## config.mk

```make
export PLATFORM = ihp-sg13g2
export DESIGN_NAME = mem_arbiter
export DESIGN_NICKNAME = d
export VERILOG_FILES = /design/src/rtl/mem_arbiter.sv
export SDC_FILE = /design/constraint.sdc
export NUM_CORES = 1
export LEC_CHECK = 0
export BUFFER_PORTS_ARGS = -buffer_cell sg13g2_buf_1
export CAP_MARGIN = 20
export CORE_MARGIN = 24
export CORE_UTILIZATION = 41
export CTS_CLUSTER_DIAMETER = 150
export DETAILED_ROUTE_END_ITERATION = 10
export PLACE_DENSITY = 0.79
export SYNTH_ARGS = -nofsm -noshare
export SYNTH_HDL_FRONTEND = slang
export SYNTH_SLANG_ARGS = --single-unit
```

## constraint.sdc

```tcl
create_clock -name CLK -period 0.9 [get_ports CLK]
set_input_delay 0.09 -clock CLK [delete_from_list [all_inputs] [get_ports CLK]]
set_output_delay 0.09 -clock CLK [all_outputs]
set_load 0.005 [all_outputs]
```

## src/rtl/mem_arbiter.sv

```systemverilog
// mem_arbiter: grants the single-ported RAM to instruction fetch or data access,
// data first with a bounded streak, plus a sticky watchdog for a silent RAM.
module mem_arbiter #(
    parameter int MAX_DSTREAK = 4,
    parameter int TIMEOUT     = 16
) (
    input  logic        CLK,
    input  logic        nRST,
    input  logic        iREN,
    input  logic [31:0] iaddr,
    output logic        iwait,
    output logic [31:0] iload,
    input  logic        dREN,
    input  logic        dWEN,
    input  logic [31:0] daddr,
    input  logic [31:0] dstore,
    output logic        dwait,
    output logic [31:0] dload,
    output logic        ramREN,
    output logic        ramWEN,
    output logic [31:0] ramaddr,
    output logic [31:0] ramstore,
    input  logic [31:0] ramload,
    input  logic        ramrdy,
    output logic        memerr
);
    typedef enum logic [1:0] {IDLE, IACC, DACC} state_t;

    localparam logic [3:0] STREAK_MAX = 4'(MAX_DSTREAK);
    localparam logic [7:0] TMO_LAST   = 8'(TIMEOUT - 1);

    state_t      state_q, state_d;
    logic [31:0] addr_q, addr_d, store_q, store_d;
    logic        wr_q, wr_d, memerr_q, memerr_d;
    logic [3:0]  streak_q, streak_d;
    logic [7:0]  timer_q, timer_d;
    logic        idle, acc, timed_out, done, d_req, d_gnt, i_gnt, i_done, d_done;
    logic [31:0] load;
    logic        unused_addr_bits;

    assign unused_addr_bits = ^{iaddr[1:0], daddr[1:0]};

    assign idle      = state_q == IDLE;
    assign acc       = ~idle;
    assign d_req     = dREN | dWEN;
    assign d_gnt     = idle & d_req & (~iREN | (streak_q < STREAK_MAX));
    assign i_gnt     = idle & iREN & ~d_gnt;
    // A RAM that never answers is completed by the watchdog with a poison word.
    assign timed_out = acc & ~ramrdy & (timer_q == TMO_LAST);
    assign done      = acc & (ramrdy | timed_out);
    assign i_done    = (state_q == IACC) & done;
    assign d_done    = (state_q == DACC) & done;
    assign load      = ramrdy ? ramload : 32'hBAD1BAD1;

    always_ff @(posedge CLK or negedge nRST) begin
        if (!nRST) begin
            state_q <= IDLE;
        end else begin
            state_q <= state_d;
        end
    end

    always_comb begin
        state_d = d_gnt ? DACC : i_gnt ? IACC : done ? IDLE : state_q;
    end

    always_ff @(posedge CLK or negedge nRST) begin
        if (!nRST) begin
            addr_q   <= '0;
            store_q  <= '0;
            wr_q     <= 1'b0;
            streak_q <= '0;
            timer_q  <= '0;
            memerr_q <= 1'b0;
        end else begin
            addr_q   <= addr_d;
            store_q  <= store_d;
            wr_q     <= wr_d;
            streak_q <= streak_d;
            timer_q  <= timer_d;
            memerr_q <= memerr_d;
        end
    end

    always_comb begin
        addr_d   = d_gnt ? {daddr[31:2], 2'b00} : i_gnt ? {iaddr[31:2], 2'b00} : addr_q;
        store_d  = (d_gnt & dWEN) ? dstore : store_q;
        wr_d     = d_gnt ? dWEN : i_gnt ? 1'b0 : wr_q;
        // The streak only counts data grants that actually made a fetch wait.
        streak_d = d_gnt ? (iREN ? ((streak_q == STREAK_MAX) ? streak_q : streak_q + 4'd1) : 4'd0)
                 : i_gnt ? 4'd0 : streak_q;
        timer_d  = idle ? 8'd0 : timer_q + 8'd1;
        memerr_d = memerr_q | timed_out;
    end

    always_comb begin
        ramREN   = (state_q == IACC) | ((state_q == DACC) & ~wr_q);
        ramWEN   = (state_q == DACC) & wr_q;
        ramaddr  = addr_q;
        ramstore = store_q;
        iwait    = iREN & ~i_done;
        dwait    = d_req & ~d_done;
        iload    = i_done ? load : 32'h0;
        dload    = (d_done & ~wr_q) ? load : 32'h0;
        memerr   = memerr_q;
    end
endmodule

```

==> results of run 1 <==
sequential cells by signal (all words and copies together) (netlist names):
register / cells
timer_q: 8
ramstore: 32
wr_q: 1
ramaddr: 30
memerr: 1
state_q: 2
streak_q: 3
logic make-up (layout without fill, tap and decap cells):
group	Yosys count	in the layout
multiplexers	92	92
AO/OA/AOI/OAI	43	43
XOR/XNOR	9	9
buffers and inverters	34	469
flip-flops	77	77
other	1	2
AND/OR/NAND/NOR	100	100
synthesized netlist by cell type:
cell type / instances
nand2_1: 40
nand2_2: 1
tielo: 1
nor2_1: 37
nor2b_2: 1
nand3b_1: 1
and2_1: 1
a21oi_1: 20
dfrbpq_1: 77
xnor2_1: 3
buf_4: 6
or2_1: 3
nor4_2: 1
mux2_1: 92
nand2b_1: 3
nor2_2: 1
or4_1: 1
nor3_1: 1
nand3_1: 7
inv_1: 4
buf_2: 9
and4_2: 1
xor2_1: 6
buf_8: 1
nand4_1: 1
o21ai_1: 23
buf_1: 14
final cells by class:
type / instances / area share, %
clock buffer: 28 / 3.76
clock inverter: 3 / 0.130
inverter: 4 / 0.275
multi-input combinational: 244 / 25.7
sequential: 77 / 30.1
tie: 2 / 0.116
timing repair buffer: 434 / 39.9
stage by stage:
step                setup slack, ps  cells  util [%]  setup TNS (ps)
global route                   -598    792      74.5          -45530
floorplan                     -64.9    357         -            -663
global placement               -139    674      57.6           -9910
finish                         -529    792      74.5          -36770
CTS                            -483    779      71.0          -31750
detailed placement             -165    675      57.7          -11560
worst reg2reg max path, stage delays in order, from the launching register on:
cell	delay [ps]
dfrbpq_2	190
buf_8	80
nor2_2	60
buf_2	100
nand3b_1	160
buf_2	140
or2_1	130
o21ai_1	100
what timing repair did:
action,CTS,global route
hold endpoints to repair,62,0
resized for setup,139,53
pin swaps,34,12
endpoints found under the setup margin,137,140
setup buffers,11,17
hold buffers,62,0
report_power, final:
part           switching [mW]  total, mW  internal (mW)
combinational            2.72       7.33           4.61
sequential              0.580       7.37           6.79
clock                   0.951       2.44           1.48
cells in the final DEF, fill, tap and decap left out:
| cell | synthesis | routed |
|---|---|---|
| or2_1 | 3 | 2 |
| and2_1 | 1 | 1 |
| or4_1 | 1 | 1 |
| inv_8 | 0 | 1 |
| dfrbpq_1 | 77 | 72 |
| buf_8 | 1 | 42 |
| dfrbpq_2 | 0 | 5 |
| nand3_1 | 7 | 7 |
| o21ai_1 | 23 | 23 |
| nand2_1 | 40 | 38 |
| nor2_2 | 1 | 29 |
| buf_2 | 9 | 83 |
| buf_1 | 14 | 252 |
| a21oi_2 | 0 | 20 |
| nor2b_2 | 1 | 1 |
| nand2_2 | 1 | 3 |
| nand2b_1 | 3 | 2 |
| nor4_2 | 1 | 1 |
| xnor2_1 | 3 | 3 |
| nand3b_1 | 1 | 1 |
| and4_2 | 1 | 1 |
| nor3_2 | 0 | 1 |
| dlygate4sd3_1 | 0 | 62 |
| nand2b_2 | 0 | 1 |
| nand4_1 | 1 | 1 |
| inv_1 | 4 | 6 |
| tielo | 1 | 2 |
| or2_2 | 0 | 1 |
| buf_4 | 6 | 5 |
| buf_16 | 0 | 18 |
| xor2_1 | 6 | 6 |
| nor2_1 | 37 | 9 |
| mux2_1 | 92 | 92 |
path summary, 6_finish.rpt:
kind | endpoint | startpoint | cells after the start | slack (ps)
max reg2reg | streak_q[1] | state_q[1] | 7 | -190
max in group asynchronous | ramaddr[15] | nRST | 4 | 310
max | dload[6] | state_q[1] | 6 | -530
min reg2reg | ramstore[10] | ramstore[10] | 1 | 320
min | ramaddr[17] | iaddr[17] | 3 | 50
min in group asynchronous | ramaddr[26] | nRST | 1 | 80
per-layer routing:
metal   share of wire [%]  routed length, um  GRT usage [%]
Metal2                 53              13900           25.2
Metal3                 43              11400           15.9
Metal4                4.1               1090          0.256
Metal5             0.0076                  2              0
==> flow_metrics.tcl, run 1 <==
set metrics [dict create \
    p_leak_nw 418 \
    synth.distinct_cells 27 \
    clock_sinks 77 \
    drtPass1Iterations 4 \
    timing.critical_path.buf_inv 2 \
    synth-compound-area-share_pct 5.50 \
    slowest_stage "or4_1" \
    clk_pin_slew_ps 30 \
    synth_top_area_share_pct 53.2 \
    synth_comb_area_leader "multiplexers" \
    wire_per_inst_um 33.3 \
    avgSynthCellArea_um2 19.9 \
    cts_made_buffers 17 \
    cts_tree "done" \
    cp_top_family "simple AND/OR/NAND/NOR gates" \
    clockBufferDepth 2 \
    port_buffers 260 \
    worstSetupEndpointType "output pin" \
    hold_violations 0 \
    final.min_clock_period_ps 1430 \
    initial_core_util_pct 42.1 \
    required_ps 810 \
    ant_nets 0 \
    nets 914 \
    rows 34 \
    tightest_slew_ps 216 \
    fin_worst_skew_ps 7.01 \
    crit_fanout 8 \
    failed_checks "fanout limit, setup timing" \
    multiInputGateArea_um2 3230 \
    synth.area.mux_share_pct 23.5 \
    grt_use_total_pct 10.1 \
    p_total_mw 17.1 \
    grt_pass1_wl_um 35000 \
    grt_max_degree 17 \
    antenna_found_initial 0 \
    power_density_nw_per_um2 1370 \
    critical_path_arrival_ps 1340 \
    start_kind "register" \
    yosysWarnings 1 \
    maxCapViolations 0 \
    drt_iter0_drc 270 \
    dieArea_um2 32200 \
    crit_path_max_incr_delay_ps 310 \
    status "finished with violations" \
    drv_fanout 1 \
    final_cell_area_um2 12500 \
    grt_pass1_vias 4412 \
    fp.dieW_um 180 \
    postLayoutSetupSlackWorst_ps -529 \
    min_period_over_period_pct 159 \
    fmax_mhz 700 \
    netlist_top_cells_area "dfrbpq_1, mux2_1, nand2_1" \
    synth-xor-area-share_pct 1.84 \
    synth_seq_cells 77 \
    drive_gt1_share_pct 26.8 \
    yosysSeqAreaShare_pct 53.2 \
    via_count 4412 \
    yosys.area_share.simple_pct 11.4 \
    hold_ws_ps 45.1 \
    criticalPathCategory "register to output pin" \
    regArea_um2 3780 \
    die_y_um 180 \
    relSlewSlack_pct 91.4 \
    grt_setup_unrepaired "yes" \
    routed_via_density 5.57 \
    htree_levels 4 \
    crit_path_cell_trace "nor2b_2 > nand2b_1 > or4_1 > buf_8 > o21ai_1 > buf_1" \
    core_area_um2 16800 \
    finalMaxSlewViolations 0 \
    yosys.area.top_type "dfrbpq_1" \
    finalSetupViolations 138 \
    wirelength_um 26400 \
    drc 0 \
    grt-ovfl-total 0 \
    tapCellCount 0 \
    antenna_cells 0 \
    nFillCells 629 \
    clk_latency_ps 330 \
    mappedNetlistArea_um2 7090 \
    dp_hpwl_um 17800 \
    synthCells 356 \
    cts-root-buf "buf_4" \
    place_area_um2 9710 \
    areaGrowthSynthToFinish_pct 77.0 \
    ios 267 \
    hp-class "input port to register" \
    ir_drop_mv 19.0 \
    place_congestion 0.625 \
]
(Power assumes the default switching activity.)
==> run 2: changes to the inputs <==
--- a/config.mk
+++ b/config.mk
@@ -12,6 +12,7 @@
 export CTS_CLUSTER_DIAMETER = 150
 export DETAILED_ROUTE_END_ITERATION = 10
 export PLACE_DENSITY = 0.79
+export SETUP_SLACK_MARGIN = 0.2
 export SYNTH_ARGS = -nofsm -noshare
 export SYNTH_HDL_FRONTEND = slang
 export SYNTH_SLANG_ARGS = --single-unit
==> run 2 against run 1 <==
  * The run still ends with fanout limit, setup timing unresolved
  * Non-clock buffer count up 50
  * Clock skew is 0.93 ps lower
  * Fmax grew 0.91%
  * Combinational power up 10%
  * Total power is 5.9% higher
  * Global-route usage is 0.34 points higher
==> flow_metrics.tcl, run 2 (synthesis results as in run 1) <==
set metrics [dict create \
    critical_path_arrival_ps 1330 \
    clockBufferDepth 2 \
    clk_latency_ps 330 \
    required_ps 810 \
    cts_tree "done" \
    via_count 4541 \
    fp.dieW_um 180 \
    ir_drop_mv 19.9 \
    crit_fanout 4 \
    largest_reg_flops 32 \
    wirelength_um 26800 \
    power_density_nw_per_um2 1400 \
    grt_pass1_wl_um 36200 \
    final.min_clock_period_ps 1420 \
    layout_common_cells "buf_1, buf_2, mux2_1, buf_8, dlygate4sd3_1" \
    timing.critical_path.buf_inv 3 \
    failed_checks "fanout limit, setup timing" \
    finish.utilization_pct 77.0 \
    wire_per_inst_um 31.8 \
    fmax_mhz 706 \
    postLayoutSetupSlackWorst_ps -516 \
    clk_pin_slew_ps 40 \
    r2r_slack_ps -300 \
    clock_sinks 77 \
    grt_max_degree 17 \
    criticalPathCategory "register to output pin" \
    cp_top_family "simple AND/OR/NAND/NOR gates" \
    grt_pass1_vias 4425 \
    pre_cts_ws_ps -207 \
    ant_nets 0 \
    dp.cells 671 \
    rows 34 \
    final_cells 843 \
    tapCellCount 0 \
    dp_hpwl_um 18600 \
    hp-class "input port to register" \
    grt_setup_unrepaired "yes" \
    hold_violations 0 \
    min_period_over_period_pct 157 \
    tightest_slew_ps 223 \
    die_y_um 180 \
    port_buffers 260 \
    p_leak_nw 394 \
    fin_worst_skew_ps 6.08 \
    slowest_stage "and4_2" \
    p_total_mw 18.1 \
    dieArea_um2 32200 \
    finalSetupViolations 138 \
    initial_core_util_pct 42.1 \
    hold_ws_ps 43.6 \
    routed_via_density 5.39 \
    drive_gt1_share_pct 35.7 \
    core_area_um2 16800 \
    final_common_cell "buf_1" \
    htree_levels 4 \
    nFillCells 638 \
    start_kind "register" \
    crit_path_cell_trace "and4_2 > nand2_2 > buf_2 > or2_2 > buf_2 > a21oi_2 > buf_2" \
    place_congestion 0.596 \
    antenna_found_initial 0 \
    finalMaxSlewViolations 0 \
    relSlewSlack_pct 91.1 \
    crit_path_max_incr_delay_ps 200 \
    grt_use_total_pct 10.4 \
    crit_top_cell "buf_2" \
    drc 0 \
    areaGrowthSynthToFinish_pct 82.9 \
    grt-ovfl-total 0 \
    maxCapViolations 0 \
    status "finished with violations" \
    antenna_cells 0 \
    drtPass1Iterations 4 \
    nets 964 \
    drt_iter0_drc 244 \
    worstSetupEndpointType "output pin" \
    ios 267 \
    cts_made_buffers 17 \
    cts-root-buf "buf_4" \
    drv_fanout 1 \
]
[run 2: cell count changes in the layout (fill, tap and decap cells not counted), sizes merged]
cell	previous run	this run
buf	400	451
[run 2: final cells by class]
type / instances / area, um2 / area share [%]
Timing Repair Buffer: 484 / 5350 / 41.3
Sequential cell: 77 / 3850 / 29.7
Multi-Input combinational cell: 244 / 3240 / 24.9
Clock buffer: 29 / 479 / 3.69
Inverter: 4 / 27.2 / 0.210
Clock inverter: 3 / 16.3 / 0.126
Tie cell: 2 / 14.5 / 0.112
[run 2: power by group]
group          switching (mW)  total, mW  internal (mW)
Sequential              0.661       7.61           6.95
Combinational            2.87       8.07           5.19
Clock                   0.975       2.47           1.50
[run 2: worst paths after layout]
check | cells past startpoint | endpoint | start
worst max-delay path | 7 | iload[0] | timer_q[3]
worst min-delay path | 3 | ramaddr[20] | iaddr[20]
worst max register to register | 9 | ramstore[30] | state_q[1]
worst min register to register | 1 | ramstore[23] | ramstore[23]
max in group asynchronous | 3 | ramaddr[22] | nRST
min in group asynchronous | 2 | ramstore[5] | nRST
[run 2: timing repair]
action | 4_1_cts | 5_1_grt
cloned | 0 | 0
endpoints found under the setup margin | 200 | 208
pin swaps | 4 | 19
resized for setup | 179 | 88
hold buffers | 62 | 0
endpoints found under the hold margin | 62 | 0
setup buffers | 41 | 37
[run 2: worst reg2reg max path, stage delays in order, from the launching register on]
cell,delay (ps)
dfrbpq_2,180
buf_2,80
buf_8,70
nor2_2,60
buf_2,90
buf_8,80
nand3_1,100
buf_4,140
buf_4,110
mux2_1,160
[run 2: stage by stage]
step                TNS [ps]  instance area [um2]
detailed placement    -11760                 9740
global route          -55440                13000
global placement       -9380                 9740
floorplan               -689                 7510
CTS                   -36890                12100
finish                -45730                13000
[run 2: routing by layer]
| metal | GRT usage, % | wire [um] | vias to the layer above |
|---|---|---|---|
| Metal1 | - | - | 2234 |
| Metal2 | 30.4 | 16600 | 2157 |
| Metal3 | 13.1 | 9110 | 148 |
| Metal4 | 0.171 | 1100 | 2 |
| Metal5 | 0 | 6 | - |
==> run 3: changes to the inputs <==
==> constraint.sdc (replaced) <==
create_clock -name CLK -period 0.9 [get_ports CLK]
set_input_delay 0.09 -clock CLK [delete_from_list [all_inputs] [get_ports CLK]]
set_output_delay 0.09 -clock CLK [all_outputs]
set_load 0.1 [all_outputs]
==> run 3 against run 2 <==
  * The run still ends with fanout limit, setup timing unresolved
  * Critical path depth stayed put
  * Sequential power grew 12%
  * Sequential cell count stayed put
  * Global-route usage increased by 2.8 points
  * Cell count increased by 5.6%
  * Setup slack worse by 190 ps
  * Register-to-register slack got worse by 120 ps
  * Clock-buffer cell count decreased by 1
  * Clock power grew 9.3%
  * Routed wire length increased by 54%
  * Largest cell class unchanged
  * Via count grew 27%
==> flow_metrics.tcl, run 3 (synthesis results as in run 1) <==
set metrics [dict create \
    nFillCells 233 \
    start_kind "register" \
    routed_via_density 6.47 \
    clockBufferDepth 2 \
    clk_pin_slew_ps 40 \
    htree_levels 4 \
    cts_tree "done" \
    crit_path_cell_trace "nor4_2 > nand2_2 > buf_2 > or2_2 > buf_8 > a21oi_2 > buf_8" \
    grt-ovfl-total 0 \
    power_density_nw_per_um2 1900 \
    fin_worst_skew_ps 5.04 \
    crit_top_cell "buf_8" \
    crit_path_max_incr_delay_ps 210 \
    final_common_cell "buf_1" \
    critical_path_arrival_ps 1510 \
    drc 0 \
    rows 34 \
    areaGrowthSynthToFinish_pct 128 \
    required_ps 810 \
    core_area_um2 16800 \
    tapCellCount 0 \
    p_leak_nw 326 \
    via_count 5761 \
    antenna_cells 0 \
    dp.cells 695 \
    finalMaxSlewViolations 0 \
    drv_fanout 1 \
    ir_drop_mv 29.1 \
    fp.dieW_um 180 \
    cts-root-buf "buf_4" \
    fin_setup_tns_ps -62810 \
    dieArea_um2 32200 \
    ios 267 \
    slowest_stage "dfrbpq_1" \
    finalSetupViolations 140 \
    drive_gt1_share_pct 37.9 \
    drtPass1Iterations 5 \
    cp_top_family "simple AND/OR/NAND/NOR gates" \
    p_int_mw 18.0 \
    tightest_slew_ps 290 \
    worstSetupEndpointType "output pin" \
    swShare_pct 41.4 \
    initial_core_util_pct 42.1 \
    maxCapViolations 0 \
    seqPwrFrac_pct 27.9 \
    failed_checks "fanout limit, setup timing" \
    p_total_mw 30.7 \
    antenna_found_initial 0 \
    grt_pass1_wl_um 44800 \
    place_area_um2 11100 \
    clk_latency_ps 340 \
    final_cell_area_um2 16200 \
    drt_iter0_drc 658 \
    wire_per_inst_um 46.4 \
    final.min_clock_period_ps 1600 \
    p_comb_share_pct 63.3 \
    dp_hpwl_um 19700 \
    grt_max_degree 17 \
    hold_violations 0 \
    die_y_um 180 \
    final_cells 890 \
    place_congestion 0.634 \
    timing.critical_path.buf_inv 3 \
    clock_sinks 77 \
    relSlewSlack_pct 88.4 \
    min_period_over_period_pct 178 \
    port_buffers 260 \
    hp-class "input port to register" \
    pre_cts_ws_ps -246 \
    criticalPathCategory "register to output pin" \
    grt_setup_unrepaired "yes" \
    largest_reg_flops 32 \
    ant_nets 0 \
    fmax_mhz 623 \
    grt_pass1_vias 5059 \
    grt_use_total_pct 13.2 \
    crit_fanout 8 \
    cts_made_buffers 17 \
    power_switching_mw 12.7 \
    clkPwrFrac_pct 8.8 \
    wirelength_um 41300 \
    nets 1012 \
    layout_common_cells "buf_1, buf_8, mux2_1, dfrbpq_2, buf_16" \
    postLayoutSetupSlackWorst_ps -704 \
    status "finished with violations" \
]
[run 3: final cells by class]
type	count	area (um2)	share of cell area, %
clock buffers	28	472	2.92
clock inverters	3	16.3	0.101
inverters	4	34.5	0.213
multi-input cells	244	3250	20.1
flip-flops and latches	77	3900	24.1
tie cells	2	14.5	0.0898
repair buffers	532	8490	52.5
[run 3: path summary, 6_finish.rpt]
kind	startpoint	end	slack [ps]	depth (start not counted)
min reg2reg	memerr	memerr	340	1
min	iaddr[4]	ramaddr[4]	50	3
max reg2reg	state_q[1]	ramaddr[22]	-420	8
max	timer_q[4]	iload[15]	-700	7
min in group asynchronous	nRST	ramstore[28]	100	2
max in group asynchronous	nRST	timer_q[5]	380	3
[run 3: stage by stage]
stage          hold slack, ps  util [%]
6_report                 54.1      96.0
5_1_grt                  46.1      96.0
4_1_cts                  27.7      91.4
3_5_place_dp              283      66.2
3_3_place_gp              281      66.1
2_1_floorplan             187         -
[run 3: repair_timing]
| item | CTS | global route |
|---|---|---|
| setup buffers | 55 | 47 |
| pin swaps | 15 | 15 |
| resized for setup | 274 | 41 |
| hold buffers | 62 | 0 |
| hold endpoints to repair | 62 | 0 |
| endpoints found under the setup margin | 208 | 208 |
[run 3: layer usage]
| metal | global-route usage, % | wire, um | share of wire, % | vias up |
|---|---|---|---|---|
| Metal1 | - | - | - | 2337 |
| Metal2 | 33.8 | 19500 | 47 | 2894 |
| Metal3 | 19.5 | 16700 | 41 | 528 |
| Metal4 | 1.22 | 5010 | 12 | 2 |
| Metal5 | 0 | 16 | 0.039 | - |
[run 3: power groups by stage]
stage,logic (mW),registers [mW],clock network (mW)
2_1_floorplan,4.64,12.1,0
3_3_place_gp,11.9,7.36,0
3_5_place_dp,12.2,7.41,0
4_1_cts,17.2,8.16,2.46
5_1_grt,19.9,8.62,2.83
6_report,19.4,8.56,2.70
[run 3: worst min-delay path: cells and delay by family]
kind,cells,cell delay (ps)
multiplexers,2,180
buffers and inverters,1,60
